This run uses the ASAP7 PDK with modified .lib files. The gates' delay, capacitance and power values were changed, so the results differ from those of the original ASAP7. The other PDK files (.lef, .gds, wire RC) are unchanged.

==> src/rtl/legv8_pkg.sv <==
// Shared constants and types for the LEGv8 fetch/decode/control sequencer.
// Optional feature macro: LEGV8_CBNZ_EN (adds CBNZ decode).
package legv8_pkg;

  // 11-bit opcodes (IR[31:21])
  localparam logic [10:0] OP_ADD  = 11'h458;
  localparam logic [10:0] OP_SUB  = 11'h658;
  localparam logic [10:0] OP_AND  = 11'h450;
  localparam logic [10:0] OP_ORR  = 11'h550;
  localparam logic [10:0] OP_LDUR = 11'h7C2;
  localparam logic [10:0] OP_STUR = 11'h7C0;
  // CB-format opcodes (IR[31:24]) and B-format opcode (IR[31:26])
  localparam logic [7:0]  OP_CBZ  = 8'hB4;
  localparam logic [7:0]  OP_CBNZ = 8'hB5;
  localparam logic [5:0]  OP_B    = 6'h05;

  localparam logic [1:0] ALUOP_ADD   = 2'b00;
  localparam logic [1:0] ALUOP_PASSB = 2'b01;
  localparam logic [1:0] ALUOP_RTYPE = 2'b10;

  localparam logic [2:0] ST_IDLE  = 3'd0;
  localparam logic [2:0] ST_FETCH = 3'd1;
  localparam logic [2:0] ST_WAIT  = 3'd2;
  localparam logic [2:0] ST_EXEC  = 3'd3;
  localparam logic [2:0] ST_HALT  = 3'd4;

  typedef enum logic [2:0] {
    S_IDLE  = ST_IDLE,
    S_FETCH = ST_FETCH,
    S_WAIT  = ST_WAIT,
    S_EXEC  = ST_EXEC,
    S_HALT  = ST_HALT
  } state_e;

  typedef enum logic [1:0] {
    BR_NONE = 2'd0,
    BR_CBZ  = 2'd1,
    BR_CBNZ = 2'd2,
    BR_B    = 2'd3
  } branch_e;

  typedef struct packed {
    logic       alu_src;
    logic       mem_read;
    logic       mem_write;
    logic       mem_to_reg;
    logic       reg_write;
    logic [1:0] alu_op;
    logic       reg2loc;
    branch_e    branch;
  } ctrl_t;

  // Byte offset of a CB-format branch: sext(IR[23:5]) << 2
  function automatic logic [63:0] cb_offset(input logic [31:0] ir);
    return {{43{ir[23]}}, ir[23:5], 2'b00};
  endfunction

  // Byte offset of a B-format branch: sext(IR[25:0]) << 2
  function automatic logic [63:0] b_offset(input logic [31:0] ir);
    return {{36{ir[25]}}, ir[25:0], 2'b00};
  endfunction

endpackage

==> src/rtl/legv8_main_decoder.sv <==
// Combinational main decoder: instruction word -> control bundle + illegal flag.
// Optional feature macro: LEGV8_CBNZ_EN (CBNZ decodes like CBZ, inverted sense).
import legv8_pkg::*;

module legv8_main_decoder (
  input  logic [31:0] ir,
  output ctrl_t       ctrl,
  output logic        illegal
);

  logic [10:0] opcode;
  assign opcode = ir[31:21];

  // Classify the word and produce its datapath controls
  always_comb begin
    ctrl    = '0;
    ctrl.branch = BR_NONE;
    illegal = 1'b0;
    if (opcode == OP_ADD || opcode == OP_SUB ||
        opcode == OP_AND || opcode == OP_ORR) begin
      ctrl.alu_op    = ALUOP_RTYPE;
      ctrl.reg_write = 1'b1;
    end else if (opcode == OP_LDUR) begin
      ctrl.alu_op     = ALUOP_ADD;
      ctrl.alu_src    = 1'b1;
      ctrl.mem_read   = 1'b1;
      ctrl.mem_to_reg = 1'b1;
      ctrl.reg_write  = 1'b1;
    end else if (opcode == OP_STUR) begin
      ctrl.alu_op    = ALUOP_ADD;
      ctrl.alu_src   = 1'b1;
      ctrl.mem_write = 1'b1;
      ctrl.reg2loc   = 1'b1;
    end else if (ir[31:24] == OP_CBZ) begin
      ctrl.alu_op  = ALUOP_PASSB;
      ctrl.reg2loc = 1'b1;
      ctrl.branch  = BR_CBZ;
`ifdef LEGV8_CBNZ_EN
    end else if (ir[31:24] == OP_CBNZ) begin
      ctrl.alu_op  = ALUOP_PASSB;
      ctrl.reg2loc = 1'b1;
      ctrl.branch  = BR_CBNZ;
`else
    end else if (ir[31:24] == OP_CBNZ) begin
      illegal = 1'b1;
`endif
    end else if (ir[31:26] == OP_B) begin
      ctrl.branch = BR_B;
    end else begin
      illegal = 1'b1;
    end
  end

endmodule

==> src/rtl/legv8_fetch_ctrl.sv <==
// Multicycle fetch/decode/control sequencer: owns the FSM, PC and IR.
// Optional feature macro: LEGV8_CBNZ_EN (handled inside the decoder).
//
//   state | meaning
//   IDLE  | waiting for start
//   FETCH | one-cycle imem_req at pc
//   WAIT  | waiting for imem_valid; zero word halts
//   EXEC  | controls driven, pc updated on exit
//   HALT  | absorbing until reset
import legv8_pkg::*;

module legv8_fetch_ctrl #(
  parameter logic [63:0] PC_RESET = 64'h0
) (
  input  logic        clk,
  input  logic        reset,
  input  logic        start,
  output logic [63:0] imem_addr,
  output logic        imem_req,
  input  logic [31:0] imem_rdata,
  input  logic        imem_valid,
  input  logic        Zero,
  output logic [1:0]  ALUOp,
  output logic [10:0] Opcode_field,
  output logic [4:0]  rd_addr_1,
  output logic [4:0]  rd_addr_2,
  output logic [4:0]  wr_addr,
  output logic [8:0]  displacement,
  output logic        ALUSrc,
  output logic        MemRead,
  output logic        MemtoReg,
  output logic        RegWrite,
  output logic        MemWrite,
  output logic [63:0] pc,
  output logic        halted,
  output logic        illegal
);

  state_e      state_q, state_d;
  logic [63:0] pc_q, pc_d;
  logic [31:0] ir_q, ir_d;

  ctrl_t       ctrl;
  logic        dec_illegal;
  logic        in_exec;
  logic [63:0] pc_next;

  legv8_main_decoder u_dec (
    .ir      (ir_q),
    .ctrl    (ctrl),
    .illegal (dec_illegal)
  );

  assign in_exec = (state_q == S_EXEC);

  // Branch resolution; Zero is consumed combinationally during EXEC
  always_comb begin
    pc_next = pc_q + 64'd4;
    case (ctrl.branch)
      BR_CBZ:  if (Zero)  pc_next = pc_q + cb_offset(ir_q);
      BR_CBNZ: if (!Zero) pc_next = pc_q + cb_offset(ir_q);
      BR_B:    pc_next = pc_q + b_offset(ir_q);
      default: ;
    endcase
  end

  // Next-state, PC and IR update
  always_comb begin
    state_d = state_q;
    pc_d    = pc_q;
    ir_d    = ir_q;
    case (state_q)
      S_IDLE:  if (start) state_d = S_FETCH;
      S_FETCH: state_d = S_WAIT;
      S_WAIT: begin
        if (imem_valid) begin
          if (imem_rdata == 32'h0) begin
            state_d = S_HALT;
          end else begin
            ir_d    = imem_rdata;
            state_d = S_EXEC;
          end
        end
      end
      S_EXEC: begin
        pc_d    = pc_next;
        state_d = S_FETCH;
      end
      S_HALT:  state_d = S_HALT;
      default: state_d = S_IDLE;
    endcase
  end

  // State registers with synchronous active-low reset
  always_ff @(posedge clk) begin
    if (!reset) begin
      state_q <= S_IDLE;
      pc_q    <= PC_RESET;
      ir_q    <= 32'h0;
    end else begin
      state_q <= state_d;
      pc_q    <= pc_d;
      ir_q    <= ir_d;
    end
  end

  // Output drive: strobes gated to EXEC, fields follow IR
  always_comb begin
    imem_addr    = pc_q;
    imem_req     = (state_q == S_FETCH);
    pc           = pc_q;
    halted       = (state_q == S_HALT);
    illegal      = in_exec & dec_illegal;
    ALUOp        = in_exec ? ctrl.alu_op : ALUOP_ADD;
    ALUSrc       = in_exec & ctrl.alu_src;
    MemRead      = in_exec & ctrl.mem_read;
    MemtoReg     = in_exec & ctrl.mem_to_reg;
    RegWrite     = in_exec & ctrl.reg_write;
    MemWrite     = in_exec & ctrl.mem_write;
    Opcode_field = ir_q[31:21];
    displacement = ir_q[20:12];
    rd_addr_1    = ir_q[9:5];
    wr_addr      = ir_q[4:0];
    rd_addr_2    = ctrl.reg2loc ? ir_q[4:0] : ir_q[20:16];
  end

endmodule

==> config.mk <==
export PLATFORM = asap7
export DESIGN_NAME = legv8_fetch_ctrl
export DESIGN_NICKNAME = d
export VERILOG_FILES = /design/src/rtl/legv8_pkg.sv /design/src/rtl/legv8_main_decoder.sv /design/src/rtl/legv8_fetch_ctrl.sv
export SDC_FILE = /design/constraint.sdc
export NUM_CORES = 1
export LEC_CHECK = 0
export ABC_AREA = 1
export ABC_CLOCK_PERIOD_IN_PS = 330
export BUFFER_PORTS_ARGS = -buffer_cell BUFx2_ASAP7_75t_R
export CAP_MARGIN = 20
export CORE_MARGIN = 1.5
export CORE_UTILIZATION = 62
export CORNER = TC
export CTS_CLUSTER_SIZE = 24
export DETAILED_ROUTE_END_ITERATION = 8
export PLACE_DENSITY = 0.89
export SYNTH_ARGS = -nofsm -noshare
export SYNTH_HDL_FRONTEND = slang
export SYNTH_SLANG_ARGS = --single-unit
export TC_NLDM_LIB_FILES = /design/modified/asap7sc7p5t_AO_RVT_TT_nldm_211120.lib /design/modified/asap7sc7p5t_INVBUF_RVT_TT_nldm_220122.lib /design/modified/asap7sc7p5t_OA_RVT_TT_nldm_211120.lib /design/modified/asap7sc7p5t_SIMPLE_RVT_TT_nldm_211120.lib /design/modified/asap7sc7p5t_SEQ_RVT_TT_nldm_220123.lib
==> constraint.sdc <==
# times in ps, capacitances in fF
create_clock -name clk -period 330 [get_ports clk]
set_input_delay 0 -clock clk [delete_from_list [all_inputs] [get_ports clk]]
set_output_delay 0 -clock clk [all_outputs]
set_load 3 [all_outputs]
==> asap7_excerpts/config.mk <==
# From asap7/config.mk (excerpt)
# The design's config.mk overrides what is set with ?=.
export DONT_USE_CELLS          = *x1p*_ASAP7* *xp*_ASAP7*
export DONT_USE_CELLS          += SDF* ICG*
export IO_PLACER_H             ?= M4
export IO_PLACER_V             ?= M5
export MIN_ROUTING_LAYER       ?= M2
export MIN_CLK_ROUTING_LAYER   ?= M4
export MAX_ROUTING_LAYER       ?= M7
==> asap7_excerpts/tech.lef <==
# From asap7/lef/asap7_tech_1x_201209.lef (excerpt)
LAYER M2
  TYPE ROUTING ;
  DIRECTION HORIZONTAL ;
  WIDTH 0.018 ;
  PITCH 0.045 0.036 ;
END M2
LAYER M3
  TYPE ROUTING ;
  DIRECTION VERTICAL ;
  PITCH 0.036 ;
  WIDTH 0.018 ;
END M3
LAYER M4
  TYPE ROUTING ;
  DIRECTION HORIZONTAL ;
  PITCH 0.048 ;
  WIDTH 0.024 ;
END M4
LAYER M5
  TYPE ROUTING ;
  DIRECTION VERTICAL ;
  PITCH 0.048 ;
  WIDTH 0.024 ;
END M5
LAYER M6
  TYPE ROUTING ;
  DIRECTION HORIZONTAL ;
  PITCH 0.064 ;
  WIDTH 0.032 ;
END M6
LAYER M7
  TYPE ROUTING ;
  DIRECTION VERTICAL ;
  PITCH 0.064 ;
  WIDTH 0.032 ;
  TYPE ROUTING ;
  DIRECTION VERTICAL ;
END M7
# From asap7/lef/asap7sc7p5t_28_R_1x_220121a.lef (excerpt)
SITE asap7sc7p5t
  CLASS CORE ;
  SIZE 0.054 BY 0.270 ;
END asap7sc7p5t
==> asap7_excerpts/setRC.tcl <==
# From asap7/setRC.tcl (excerpt)
# kohm/um and fF/um, for estimates until the routed wires are extracted.
set_layer_rc -layer M2 -resistance 4.62311E-02 -capacitance 1.84542E-01
set_layer_rc -layer M3 -resistance 3.63251E-02 -capacitance 1.53955E-01
set_layer_rc -layer M4 -resistance 2.03083E-02 -capacitance 1.89434E-01
set_layer_rc -layer M5 -resistance 1.93005E-02 -capacitance 1.71593E-01
set_layer_rc -layer M6 -resistance 1.18619E-02 -capacitance 1.76146E-01
set_layer_rc -layer M7 -resistance 1.25311E-02 -capacitance 1.47030E-01
set_wire_rc -signal -resistance 3.23151E-02 -capacitance 1.73323E-01
set_wire_rc -clock -resistance 5.13971E-02 -capacitance 1.44549E-01
==> asap7_excerpts/modified/cells.lib <==
/* Modified .lib (not the original ASAP7 values) */
/* Excerpt of the modified library that the flow read. Cells: for some kinds of gate, the type with
   the most total area after synthesis. Some cells of the worst setup path after layout are
   included. Delay tables are given for some arcs of that path, cut to the rows and columns near its
   slews and loads. Where several tables fit an arc's edges, the slowest sets its delay; tables that
   set no delay on this path are left out. The other tables are samples, cut to their first index
   points. All files have the units and conditions of the first. Everything else is left out. */
/* /design/modified/asap7sc7p5t_AO_RVT_TT_nldm_211120.lib (modified) */
library (asap7sc7p5t_AO_RVT_TT_nldm_211120) {
  delay_model : table_lookup;
  capacitive_load_unit (1,ff);
  leakage_power_unit : "1pW";
  time_unit : "1ps";
  voltage_unit : "1V";
  input_threshold_pct_fall : 50;
  input_threshold_pct_rise : 50;
  nom_voltage : 0.7;
  output_threshold_pct_fall : 50;
  output_threshold_pct_rise : 50;
  slew_lower_threshold_pct_fall : 10;
  slew_lower_threshold_pct_rise : 10;
  slew_upper_threshold_pct_fall : 90;
  slew_upper_threshold_pct_rise : 90;
  lu_table_template (delay_template_7x7_x1) {
    variable_1 : input_net_transition;
    variable_2 : total_output_net_capacitance;
  }
  power_lut_template (power_template_7x7_x1) {
    variable_1 : input_transition_time;
    variable_2 : total_output_net_capacitance;
  }
  cell (AOI21x1_ASAP7_75t_R) {
    area : 0.11664;
    leakage_power () {
      value : 280.579;
    }
    pin (Y) {
      direction : output;
      function : "(!A1 * !B) + (!A2 * !B)";
      timing () {
        related_pin : "A2";
        timing_sense : negative_unate;
        timing_type : combinational;
        cell_fall (delay_template_7x7_x1) {
          index_1 ("10, 20");
          index_2 ("0.72, 1.44");
          values ( \
            "6.04645, 7.46326", \
            "7.34648, 8.95214" \
          );
        }
      }
      internal_power () {
        related_pin : "B";
        when : "(!A1 * !A2)";
        rise_power (power_template_7x7_x1) {
          index_1 ("5, 10");
          index_2 ("0.36, 0.72, 1.44");
          values ( \
            "0.352583, 0.35807, 0.364764", \
            "0.344598, 0.351421, 0.357594" \
          );
        }
      }
    }
    pin (A1) {
      direction : input;
      capacitance : 0.878891;
      rise_capacitance : 0.868076;
      fall_capacitance : 0.878891;
    }
    pin (A2) {
      direction : input;
      capacitance : 0.760998;
      rise_capacitance : 0.760998;
      fall_capacitance : 0.760347;
    }
    pin (B) {
      direction : input;
      capacitance : 0.896152;
      rise_capacitance : 0.896152;
      fall_capacitance : 0.894596;
    }
  }
}
/* /design/modified/asap7sc7p5t_INVBUF_RVT_TT_nldm_220122.lib (modified) */
library (asap7sc7p5t_INVBUF_RVT_TT_nldm_211120) {
  lu_table_template (delay_template_7x7_x1) {
    variable_1 : input_net_transition;
    variable_2 : total_output_net_capacitance;
  }
  power_lut_template (power_template_7x7_x1) {
    variable_1 : input_transition_time;
    variable_2 : total_output_net_capacitance;
  }
  cell (BUFx2_ASAP7_75t_R) {
    area : 0.0729;
    leakage_power () {
      value : 230.56;
    }
    pin (Y) {
      direction : output;
      function : "A";
    }
    pin (A) {
      direction : input;
      capacitance : 0.438109;
      rise_capacitance : 0.438109;
      fall_capacitance : 0.438069;
    }
  }
  cell (BUFx6f_ASAP7_75t_R) {
    area : 0.1458;
    pin (Y) {
      direction : output;
      function : "A";
      timing () {
        related_pin : "A";
        timing_sense : positive_unate;
        timing_type : combinational;
        cell_fall (delay_template_7x7_x1) {
          index_1 ("20, 40, 80");
          index_2 ("5.76, 11.52");
          values ( \
            "25.1224, 29.154", \
            "31.6745, 35.8461", \
            "40.7812, 45.1269" \
          );
        }
      }
    }
    pin (A) {
      direction : input;
      capacitance : 0.986353;
      rise_capacitance : 0.985386;
      fall_capacitance : 0.986353;
    }
  }
  cell (INVx1_ASAP7_75t_R) {
    area : 0.04374;
    leakage_power () {
      value : 79.8077;
    }
    pin (Y) {
      direction : output;
      function : "!A";
      timing () {
        related_pin : "A";
        timing_sense : negative_unate;
        timing_type : combinational;
        cell_fall (delay_template_7x7_x1) {
          index_1 ("5, 10, 20");
          index_2 ("0.72, 1.44");
          values ( \
            "4.08352, 5.70943", \
            "5.24485, 6.90853", \
            "6.87215, 9.09452" \
          );
        }
      }
      internal_power () {
        related_pin : "A";
        rise_power (power_template_7x7_x1) {
          index_1 ("5, 10");
          index_2 ("0.72, 1.44");
          values ( \
            "0.234642, 0.240781", \
            "0.224337, 0.230129" \
          );
        }
      }
    }
    pin (A) {
      direction : input;
      capacitance : 0.440149;
      rise_capacitance : 0.440149;
      fall_capacitance : 0.439949;
    }
  }
}
/* /design/modified/asap7sc7p5t_OA_RVT_TT_nldm_211120.lib (modified) */
library (asap7sc7p5t_OA_RVT_TT_nldm_211120) {
  lu_table_template (delay_template_7x7_x1) {
    variable_1 : input_net_transition;
    variable_2 : total_output_net_capacitance;
  }
  cell (OA21x2_ASAP7_75t_R) {
    area : 0.10206;
    leakage_power () {
      value : 405.434;
    }
    pin (Y) {
      direction : output;
      function : "(A1 * B) + (A2 * B)";
      timing () {
        related_pin : "A1";
        timing_sense : positive_unate;
        timing_type : combinational;
        cell_rise (delay_template_7x7_x1) {
          index_1 ("5, 10, 20");
          index_2 ("1.44, 2.88");
          values ( \
            "22.7177, 26.6897", \
            "24.3557, 28.3251", \
            "27.921, 31.8301" \
          );
        }
      }
    }
    pin (A1) {
      direction : input;
      capacitance : 0.443747;
      rise_capacitance : 0.437716;
      fall_capacitance : 0.443747;
    }
    pin (A2) {
      direction : input;
      capacitance : 0.467913;
      rise_capacitance : 0.467139;
      fall_capacitance : 0.467913;
    }
    pin (B) {
      direction : input;
      capacitance : 0.458123;
      rise_capacitance : 0.458123;
      fall_capacitance : 0.452089;
    }
  }
}
/* /design/modified/asap7sc7p5t_SIMPLE_RVT_TT_nldm_211120.lib (modified) */
library (asap7sc7p5t_SIMPLE_RVT_TT_nldm_211120) {
  lu_table_template (delay_template_7x7_x1) {
    variable_1 : input_net_transition;
    variable_2 : total_output_net_capacitance;
  }
  power_lut_template (power_template_7x7_x1) {
    variable_1 : input_transition_time;
    variable_2 : total_output_net_capacitance;
  }
  cell (AND2x2_ASAP7_75t_R) {
    area : 0.08748;
    leakage_power () {
      value : 197.718;
    }
    pin (Y) {
      direction : output;
      function : "(A * B)";
      timing () {
        related_pin : "B";
        timing_sense : positive_unate;
        timing_type : combinational;
        cell_rise (delay_template_7x7_x1) {
          index_1 ("10, 20");
          index_2 ("1.44, 2.88, 5.76");
          values ( \
            "16.2023, 18.9785, 23.8068", \
            "18.5494, 21.3051, 26.1477" \
          );
        }
      }
    }
    pin (A) {
      direction : input;
      capacitance : 0.343161;
      rise_capacitance : 0.343161;
      fall_capacitance : 0.333773;
    }
    pin (B) {
      direction : input;
      capacitance : 0.373689;
      rise_capacitance : 0.373478;
      fall_capacitance : 0.373689;
    }
  }
  cell (FAx1_ASAP7_75t_R) {
    area : 0.20412;
    leakage_power () {
      value : 277.968;
    }
    pin (CON) {
      direction : output;
      function : "(!A * !B) + (!A * !CI) + (!B * !CI)";
      timing () {
        related_pin : "A";
        timing_sense : negative_unate;
        timing_type : combinational;
        cell_rise (delay_template_7x7_x1) {
          index_1 ("5, 10");
          index_2 ("0.72, 1.44, 2.88");
          values ( \
            "14.572, 18.8466, 27.3491", \
            "15.7858, 20.1012, 28.5933" \
          );
        }
      }
    }
    pin (SN) {
      direction : output;
      function : "(A * B * !CI) + (A * !B * CI) + (!A * B * CI) + (!A * !B * !CI)";
    }
    pin (A) {
      direction : input;
      capacitance : 1.40676;
      rise_capacitance : 1.40393;
      fall_capacitance : 1.40676;
    }
    pin (B) {
      direction : input;
      capacitance : 1.53747;
      rise_capacitance : 1.53681;
      fall_capacitance : 1.53747;
    }
    pin (CI) {
      direction : input;
      capacitance : 1.15073;
      rise_capacitance : 1.14907;
      fall_capacitance : 1.15073;
    }
  }
  cell (NAND2x1_ASAP7_75t_R) {
    area : 0.08748;
    leakage_power () {
      value : 192.507;
    }
    pin (Y) {
      direction : output;
      function : "(!A) + (!B)";
      timing () {
        related_pin : "B";
        timing_sense : negative_unate;
        timing_type : combinational;
        cell_fall (delay_template_7x7_x1) {
          index_1 ("5, 10");
          index_2 ("0.72, 1.44, 2.88");
          values ( \
            "5.21784, 6.92782, 10.257", \
            "6.51498, 8.2196, 11.5316" \
          );
        }
      }
    }
    pin (A) {
      direction : input;
      capacitance : 0.732735;
      rise_capacitance : 0.732735;
      fall_capacitance : 0.705939;
    }
    pin (B) {
      direction : input;
      capacitance : 0.732845;
      rise_capacitance : 0.731744;
      fall_capacitance : 0.732845;
    }
  }
  cell (NOR2x1_ASAP7_75t_R) {
    area : 0.08748;
    leakage_power () {
      value : 161.664;
    }
    pin (Y) {
      direction : output;
      function : "(!A * !B)";
      timing () {
        related_pin : "B";
        timing_sense : negative_unate;
        timing_type : combinational;
        cell_fall (delay_template_7x7_x1) {
          index_1 ("10, 20");
          index_2 ("1.44, 2.88, 5.76");
          values ( \
            "7.96377, 11.3469, 17.7873", \
            "10.2355, 13.7082, 20.2163" \
          );
        }
      }
      internal_power () {
        related_pin : "B";
        rise_power (power_template_7x7_x1) {
          index_1 ("5, 10, 20");
          index_2 ("0.72, 1.44");
          values ( \
            "0.262293, 0.267434", \
            "0.253977, 0.261887", \
            "0.248268, 0.252482" \
          );
        }
      }
    }
    pin (A) {
      direction : input;
      capacitance : 0.801088;
      rise_capacitance : 0.770994;
      fall_capacitance : 0.801088;
    }
    pin (B) {
      direction : input;
      capacitance : 0.813744;
      rise_capacitance : 0.813744;
      fall_capacitance : 0.811768;
    }
  }
  cell (OR3x1_ASAP7_75t_R) {
    area : 0.08748;
    leakage_power () {
      value : 153.119;
    }
    pin (Y) {
      direction : output;
      function : "(A) + (B) + (C)";
      timing () {
        related_pin : "A";
        timing_sense : positive_unate;
        timing_type : combinational;
        cell_rise (delay_template_7x7_x1) {
          index_1 ("5, 10, 20");
          index_2 ("0.72, 1.44");
          values ( \
            "12.6395, 15.5467", \
            "14.2314, 17.1332", \
            "16.9626, 19.8714" \
          );
        }
      }
    }
    pin (A) {
      direction : input;
      capacitance : 0.556018;
      rise_capacitance : 0.556018;
      fall_capacitance : 0.554047;
    }
    pin (B) {
      direction : input;
      capacitance : 0.519878;
      rise_capacitance : 0.509238;
      fall_capacitance : 0.519878;
    }
    pin (C) {
      direction : input;
      capacitance : 0.520147;
      rise_capacitance : 0.508515;
      fall_capacitance : 0.520147;
    }
  }
  cell (TIELOx1_ASAP7_75t_R) {
    area : 0.04374;
    leakage_power () {
      value : 3.36085;
    }
    pin (L) {
      direction : output;
      function : "0";
    }
  }
  cell (XOR2x2_ASAP7_75t_R) {
    area : 0.16038;
    leakage_power () {
      value : 311.084;
    }
    pin (Y) {
      direction : output;
      function : "(A * !B) + (!A * B)";
      timing () {
        related_pin : "A";
        timing_sense : negative_unate;
        timing_type : combinational;
        when : "B";
        cell_rise (delay_template_7x7_x1) {
          index_1 ("5, 10, 20");
          index_2 ("1.44, 2.88, 5.76, 11.52");
          values ( \
            "21.5515, 24.1053, 28.4724, 36.4353", \
            "22.6447, 25.194, 29.5634, 37.5254", \
            "24.8262, 27.3483, 31.7102, 39.6958" \
          );
        }
      }
    }
    pin (A) {
      direction : input;
      capacitance : 0.828753;
      rise_capacitance : 0.755232;
      fall_capacitance : 0.828753;
    }
    pin (B) {
      direction : input;
      capacitance : 0.874828;
      rise_capacitance : 0.874828;
      fall_capacitance : 0.867903;
    }
  }
}
/* /design/modified/asap7sc7p5t_SEQ_RVT_TT_nldm_220123.lib (modified) */
library (asap7sc7p5t_SEQ_RVT_TT_nldm_220123) {
  lu_table_template (delay_template_7x7) {
    variable_1 : input_net_transition;
    variable_2 : total_output_net_capacitance;
  }
  cell (DFFHQNx1_ASAP7_75t_R) {
    area : 0.2916;
    leakage_power () {
      value : 487.042;
    }
    pin (QN) {
      direction : output;
      function : "IQN";
    }
    pin (CLK) {
      direction : input;
      capacitance : 0.41302;
      rise_capacitance : 0.412786;
      fall_capacitance : 0.41302;
    }
    pin (D) {
      direction : input;
      capacitance : 0.486175;
      rise_capacitance : 0.486175;
      fall_capacitance : 0.483464;
    }
    ff (IQN,IQNN) {
      clocked_on : "CLK";
      next_state : "!D";
    }
  }
  cell (DFFHQNx3_ASAP7_75t_R) {
    area : 0.32076;
    pin (QN) {
      direction : output;
      function : "IQN";
      timing () {
        related_pin : "CLK";
        timing_sense : non_unate;
        timing_type : rising_edge;
        cell_fall (delay_template_7x7) {
          index_1 ("20, 40");
          index_2 ("5.76, 11.52, 23.04");
          values ( \
            "81.0212, 92.551, 109.633", \
            "86.5413, 98.066, 115.153" \
          );
        }
      }
    }
    pin (CLK) {
      direction : input;
      capacitance : 0.413478;
      rise_capacitance : 0.413478;
      fall_capacitance : 0.413243;
    }
    pin (D) {
      direction : input;
      capacitance : 0.486052;
      rise_capacitance : 0.486052;
      fall_capacitance : 0.483697;
    }
    ff (IQN,IQNN) {
      clocked_on : "CLK";
      next_state : "!D";
    }
  }
}
The following results are with the modified .lib, not the original.
# Word level (Yosys, flattened, before mapping)
# Cells that the tools add are included.
[totals]
romBits = 0
output_inout_bits = 173
latchBits = 0
mem_bits_rw = 0
ff_bits = 99
mem_count = 0
[op_classes]
n_mul = 0
n_eq_ne = 18
shifts = 0
n_reduce_logical = 7
add_sub_neg = 3
div = 0
n_lt_le_gt_ge = 0
n_mux = 31
n_bitwise = 7
[ops]
columns = ["operator", "count"]
rows = [
  ["64-bit one-hot mux with 3 select lines", 1],
  ["64-bit adder", 2],
  ["64-bit two-way mux", 2],
  ["11-bit equality test, second input constant", 6],
  ["64-bit by 3-bit adder with 64-bit output, second input constant", 1],
  ["32-bit logical NOT", 1],
  ["3-bit two-way mux", 7],
  ["8-bit equality test, second input constant", 2],
  ["2-bit two-way mux", 8],
  ["3-bit one-hot mux with 5 select lines", 1],
  ["1-bit two-way mux", 10],
  ["1-bit bitwise AND", 6],
  ["3-bit by 2-bit equality test with 1-bit output, second input constant", 2],
  ["6-bit by 3-bit equality test with 1-bit output, second input constant", 1],
  ["5-bit two-way mux", 1],
  ["2-bit equality test, second input constant", 2],
  ["4-bit two-way mux", 1],
  ["2-bit inequality test, second input constant", 2],
  ["3-bit by 1-bit equality test with 1-bit output, second input constant", 1],
  ["3-bit equality test, second input constant", 1],
  ["3-bit logical NOT", 1],
  ["1-bit logical OR", 3],
  ["3-bit AND reduction", 1],
  ["2-bit by 1-bit equality test with 1-bit output, second input constant", 1],
  ["2 further kinds", 2],
]

# Depth between registers and ports, before layout
[logic_depth]
ltp_word = 9
mapped_depth = 19

# Modules after synthesis
# A second synthesis with hierarchy kept.
[hier_totals]
hier_cells = 3106
hier_area_um2 = 306.049
[modules_own_cells]
columns = ["mod", "seq_area_each_um2", "n_inst", "area_per_inst_um2", "cells_per_inst"]
rows = [
  ["legv8_fetch_ctrl", 28.285, 1, 301.310, 3056],
  ["legv8_main_decoder", 0.000, 1, 4.738, 50],
]

# Worst setup path after synthesis
# No wires, ideal clock.
[synth_path]
kind = "reg-to-reg"
start = "register ir_q[25]"
end = "register pc_q[58], in the netlist imem_addr[58]"
setup_slack_ps = 69.5
required_time_ps = 314.1
path_stages_with_launch = 15
t_arrival_ps = 244.5
setup_time_ps = 15.9
n_path_buf = 2
cell_sequence = "DFFHQNx1 > BUFx12f > BUFx12f > XOR2x2 > INVx1 > NOR2x1 > AND2x2 > AND2x2 > AND3x1 > AOI21x1 > INVx1 > AOI21x1 > XOR2x2 > NAND2x1 > AOI21x1"
[synth_via]
elab_chain_len = 8
elab_cells_between_ends = 21
classes_between = "1 x add/sub; 11 x eq/ne; 6 x mux; 3 x reduce/logical"
[synth_lines]
columns = ["element", "line", "rtl"]
rows = [
  ["from (decl)", "legv8_fetch_ctrl.sv:41", "logic [31:0] ir_q, ir_d;"],
  ["from (signal assigned)", "legv8_fetch_ctrl.sv:103", "ir_q <= ir_d;"],
  ["branches (longest 7 deep; another with 64-bit adder)", "n/a", ""],
  ["64-bit one-hot mux with 3 select lines *", "legv8_fetch_ctrl.sv:59", "case (ctrl.branch)"],
  ["to (signal assigned)", "legv8_fetch_ctrl.sv:102", "pc_q <= pc_d;"],
  ["to (decl)", "legv8_fetch_ctrl.sv:40", "logic [63:0] pc_q, pc_d;"],
]
# Every way passes the cells marked *.
# A chain may end at the register's enable or synchronous reset.

# Final worst setup path
[layout_path]
start = "register ir_q[23]"
end = "register pc_q[46], in the netlist imem_addr[46]"
[layout_via]
elab_chain_len = 7
elab_cells_between_ends = 20
classes_between = "2 x add/sub; 9 x eq/ne; 6 x mux; 3 x reduce/logical"
[layout_lines]
columns = ["element", "line"]
rows = [
  ["branches (longest 6 deep; another with 64-bit adder)", "n/a"],
  ["64-bit one-hot mux with 3 select lines *", "legv8_fetch_ctrl.sv:59"],
]
# Marks and branches as above.

# Use of the excerpt's cells after synthesis
[synth_cell_usage]
columns = ["cell_type", "count", "area_um2"]
rows = [
  ["AOI21x1", 589, 68.701],
  ["NOR2x1", 502, 43.915],
  ["INVx1", 688, 30.093],
  ["DFFHQNx1", 97, 28.285],
  ["XOR2x2", 141, 22.614],
  ["NAND2x1", 254, 22.220],
  ["BUFx2", 207, 15.090],
  ["OA21x2", 136, 13.880],
  ["AND2x2", 117, 10.235],
  ["BUFx6f", 10, 1.458],
  ["OR3x1", 9, 0.787],
  ["FAx1", 2, 0.408],
  ["TIELOx1", 1, 0.044],
  ["other types (29)", 489, 63.219],
  ["all cells", 3242, 320.950],
]

# Cell delays on the worst setup path of the routed design
# Extracted parasitics: loads include the wires, and delays are computed at the effective capacitance, not at the whole load.
[layout_launch]
kind = "reg-to-reg"
launch_clock_arrival_ps = 61.5
[layout_path_arcs]
columns = ["cell_type", "pins", "edges", "wire_delay_in_ps", "in_slew_ps", "fanout", "load_fF", "cell_delay_ps"]
rows = [
  ["DFFHQNx3", "CLK to QN", "rise to fall", 0.0, 21.4, 8, 8.82, 87.1],
  ["BUFx6f", "A to Y", "fall to fall", 0.3, 47.9, 6, 6.45, 33.5],
  ["XOR2x2", "A to Y", "fall to rise", 0.2, 15.1, 7, 8.84, 34.4],
  ["INVx2", "A to Y", "rise to fall", 1.6, 31.7, 5, 5.84, 14.4],
  ["NOR2x1", "A to Y", "fall to rise", 0.4, 18.5, 3, 2.16, 13.1],
  ["AND2x2", "B to Y", "rise to rise", 0.1, 17.3, 3, 2.15, 19.2],
  ["AND2x2", "A to Y", "rise to rise", 0.2, 11.6, 2, 2.89, 18.9],
  ["INVx1", "A to Y", "rise to fall", 0.3, 14.1, 1, 0.86, 6.3],
  ["NOR2x1", "A to Y", "fall to rise", 0.1, 6.6, 2, 1.81, 9.8],
  ["NOR2x1", "B to Y", "rise to fall", 0.1, 16.5, 3, 3.64, 14.3],
  ["INVx1", "A to Y", "fall to rise", 0.4, 21.7, 2, 1.86, 11.8],
  ["AOI21x1", "A2 to Y", "rise to fall", 0.1, 14.8, 1, 1.18, 7.6],
  ["XOR2x2", "A to Y", "fall to rise", 0.2, 9.2, 1, 1.46, 22.4],
  ["NAND2x1", "B to Y", "rise to fall", 0.3, 8.6, 1, 1.75, 8.5],
  ["AOI21x1", "A1 to Y", "fall to rise", 0.3, 18.5, 1, 0.57, 8.1],
]
[layout_capture]
t_arrival_ps = 375.6
required_time_ps = 379.9
setup_slack_ps = 4.3

The following results are with the modified .lib, not the original.
==> metrics.yaml <==
sta:
  worst_pin_slew_ps: 189
  holdWs_ps: 1.83
  period_needed_ps: 326
  slew_headroom: 0.410
  fin_skew_ps: 6.69
  slew_violations: 0
  fin_setup_tns_ps: 0
  worst_slack_ps: 4.25
  fmaxAchievable_ghz: 3.07
  setup_violations: 0
  fin_crit_sh: 0.987
  rsz0062_at_grt: "false"
  hold_viol: 0
layout:
  synthToLayoutAreaGrowth_pct: 4.51
  nets: 3410
  instances_no_fill: 3542
  final_util: 0.658
  drive_above_1_share: 0.273
  design_area_um2: 335
  antenna-diode-count: 0
worst_hold_path:
  hold_end: "ir_q[26]"
  hold_class: "in2reg"
  holdPathStages: 4
  hold_start: "imem_rdata[26]"
pwr:
  p_total_mw: 2.31
  p_seq_frac: 0.280
  ir_drop_mv: 4.22
  p_sw_frac: 0.394
  p_int_mw: 1.40
  power_frac_clock: 0.133
  power_density_nw_per_um2: 6880
  switchingPower_mw: 0.909
  p_leak_nw: 600
  combPwrFrac: 0.586
clock_network:
  cts_max_level: 3
  clk_latency_ps: 64
  cts_sinks: 97
  cts.path.max_buffers: 2
  clock_tree.root_cell: "BUFx8"
  numCtsBuffers: 9
  cts_tree: "done"
  clk_pin_slew_ps: 22
worst_setup_path:
  cp.arrival_ps: 376
  r2r-start: "ir_q[23]"
  worstSetupPathType: "reg2reg"
  crit_required_ps: 380
  crit_fanout: 8
  crit_path_start_kind: "register"
  r2r_end: "imem_addr[46]"
  r2r_slack_ps: 4
  reg2reg_depth: 14
  endpoint_kind: "register"
floorplanning:
  die_y_um: 25.8
  io_pins: 210
  die-area_um2: 663
  initial_core_util: 0.630
  num_rows: 83
  die_w_um: 25.8
  core_area_um2: 509
place:
  hpwl_um: 7350
  dp.cells: 3422
  dpl_cell_area_um2: 325
  place_ws_ps: 6.60
  gp_congestion: 0.669
  port_buffers: 205
global_route:
  grt_pass1_wl_um: 13300
  grt_busiest_layer: "M3"
  m3_usage: 0.340
  grt_pass1_vias: 24300
  grt_remaining_overflow: 0
  grt_max_degree: 73
  grt.m4_usage: 0.0521
  grtUsageTotal: 0.158
  use_m2: 0.324
yosys:
  synthDistinctLibCells: 42
  synth_ff_type: "DFFHQNx1"
  synth_top_area_cell: "AOI21x1"
  yosysWarnings: 1
  syn-cell-area_um2: 321
  synth_top_area_share: 0.214
  synth.avg_cell_area_um2: 0.0990
  syn-instance-count: 3242
  seq_area_frac_synth: 0.0881
  synth.area.top_cells: "AOI21x1 (21%), NOR2x1 (14%), INVx1 (9.4%), DFFHQNx1 (8.8%), XOR2x2 (7.0%)"
  ys_ff_latch: 97
  ys_async_sr_fraction: 0
run_status:
  outcome: "complete, no violations"
routing:
  num_vias: 27000
  wl_um: 9000
  post_drt_wl_per_cell_um: 2.54
  drc: 0
  via_per_inst: 7.63
  dr.pass1.iters: 4
  postRouteAntennaNets: 0
  drtIter0Drc: 506
run:
  drv_cap: 0
==> sequential cells by signal, indices dropped and copies added (netlist names) <==
signal,count
ir_q,32
state_q,3
imem_addr,62
==> repair_timing <==
item,4_1_cts,5_1_grt
endpoints found under the hold margin,46,0
setup buffers,0,4
setup endpoints to repair,0,1
resized for setup,0,2
hold buffers,100,0
==> logic make-up after synthesis <==
family          Yosys count  synth area share
xor+xnor                220             0.111
compound gates          903             0.329
buf+inv                 974             0.169
fa+ha+maj                 2           0.00127
simple gates           1045             0.302
other cells               1          0.000136
flops                    97            0.0881
==> cells in the final DEF (no fill, tap or decap), types with 12 or more instances in the layout <==
| cell type | netlist | final |
|---|---|---|
| AO21x1 | 96 | 96 |
| NOR2x2 | 14 | 14 |
| AND3x1 | 71 | 71 |
| OAI21x1 | 12 | 12 |
| BUFx2 | 207 | 305 |
| NOR2x1 | 502 | 502 |
| XNOR2x1 | 16 | 16 |
| DFFHQNx1 | 97 | 95 |
| INVx2 | 23 | 23 |
| NAND3x1 | 27 | 27 |
| OA21x2 | 136 | 136 |
| NAND2x1 | 254 | 254 |
| BUFx3 | 23 | 54 |
| XOR2x2 | 141 | 141 |
| AND2x2 | 117 | 117 |
| XNOR2x2 | 58 | 58 |
| BUFx6f | 10 | 16 |
| AOI21x1 | 589 | 589 |
| INVx1 | 688 | 687 |
| AOI221x1 | 25 | 25 |
| AOI211x1 | 26 | 26 |
| NAND2x2 | 13 | 13 |
==> worst max-delay path, cell delays in order (launching register included) <==
cell and delay, ps:
DFFHQNx3 87, BUFx6f 34, XOR2x2 34, INVx2 14, NOR2x1 13, AND2x2 19, AND2x2 19, INVx1 6
NOR2x1 10, NOR2x1 14, INVx1 12, AOI21x1 8, XOR2x2 22, NAND2x1 8, AOI21x1 8
==> worst max path at each step <==
| stage | depth (start not counted) | from | end |
|---|---|---|---|
| global route | 7 | ir_q[23] | illegal |
| finish | 14 | ir_q[23] | imem_addr[46] |
| floorplan | 14 | ir_q[25] | imem_addr[58] |
| global placement | 15 | ir_q[23] | imem_addr[62] |
| CTS | 15 | ir_q[23] | imem_addr[62] |
| detailed placement | 15 | ir_q[23] | imem_addr[62] |
==> Yosys cell counts (6+ instances only) <==
| master | number |
|---|---|
| INVx1 | 688 |
| AOI21x1 | 589 |
| NOR2x1 | 502 |
| NAND2x1 | 254 |
| BUFx2 | 207 |
| XOR2x2 | 141 |
| OA21x2 | 136 |
| AND2x2 | 117 |
| DFFHQNx1 | 97 |
| AO21x1 | 96 |
| AND3x1 | 71 |
| XNOR2x2 | 58 |
| NAND3x1 | 27 |
| AOI211x1 | 26 |
| AOI221x1 | 25 |
| BUFx3 | 23 |
| INVx2 | 23 |
| XNOR2x1 | 16 |
| NOR2x2 | 14 |
| NAND2x2 | 13 |
| BUFx12f | 12 |
| OAI21x1 | 12 |
| BUFx6f | 10 |
| AND2x4 | 9 |
| AND4x1 | 9 |
| OR3x1 | 9 |
| AO31x2 | 8 |
| AOI22x1 | 8 |
| BUFx4f | 8 |
| NOR3x1 | 6 |
==> power by group through the flow <==
stage | Sequential (mW) | Clock, mW | Combinational, mW
2_1_floorplan | 0.563 | 0 | 1.25
3_3_place_gp | 0.663 | 0 | 1.27
3_5_place_dp | 0.664 | 0 | 1.28
4_1_cts | 0.645 | 0.301 | 1.33
5_1_grt | 0.650 | 0.312 | 1.39
6_report | 0.647 | 0.308 | 1.35
==> cell type report <==
cell class	count	area (µm²)
Timing Repair Buffer	375	29.3
Inverter	714	31.7
Clock buffer	9	1.57
Fill cell	2428	174
Tie cell	4	0.175
Clock inverter	7	1.21
Multi-Input combinational cell	2170	238
Sequential cell	97	28.3
Tap cell	166	4.84
==> per-layer routing <==
layer,wire length (µm),vias up
M1,-,10100
M2,2660,14300
M3,4520,2319
M4,1410,324
M5,385,14
M6,12,2
M7,8,-
(Power assumes the default switching activity.)
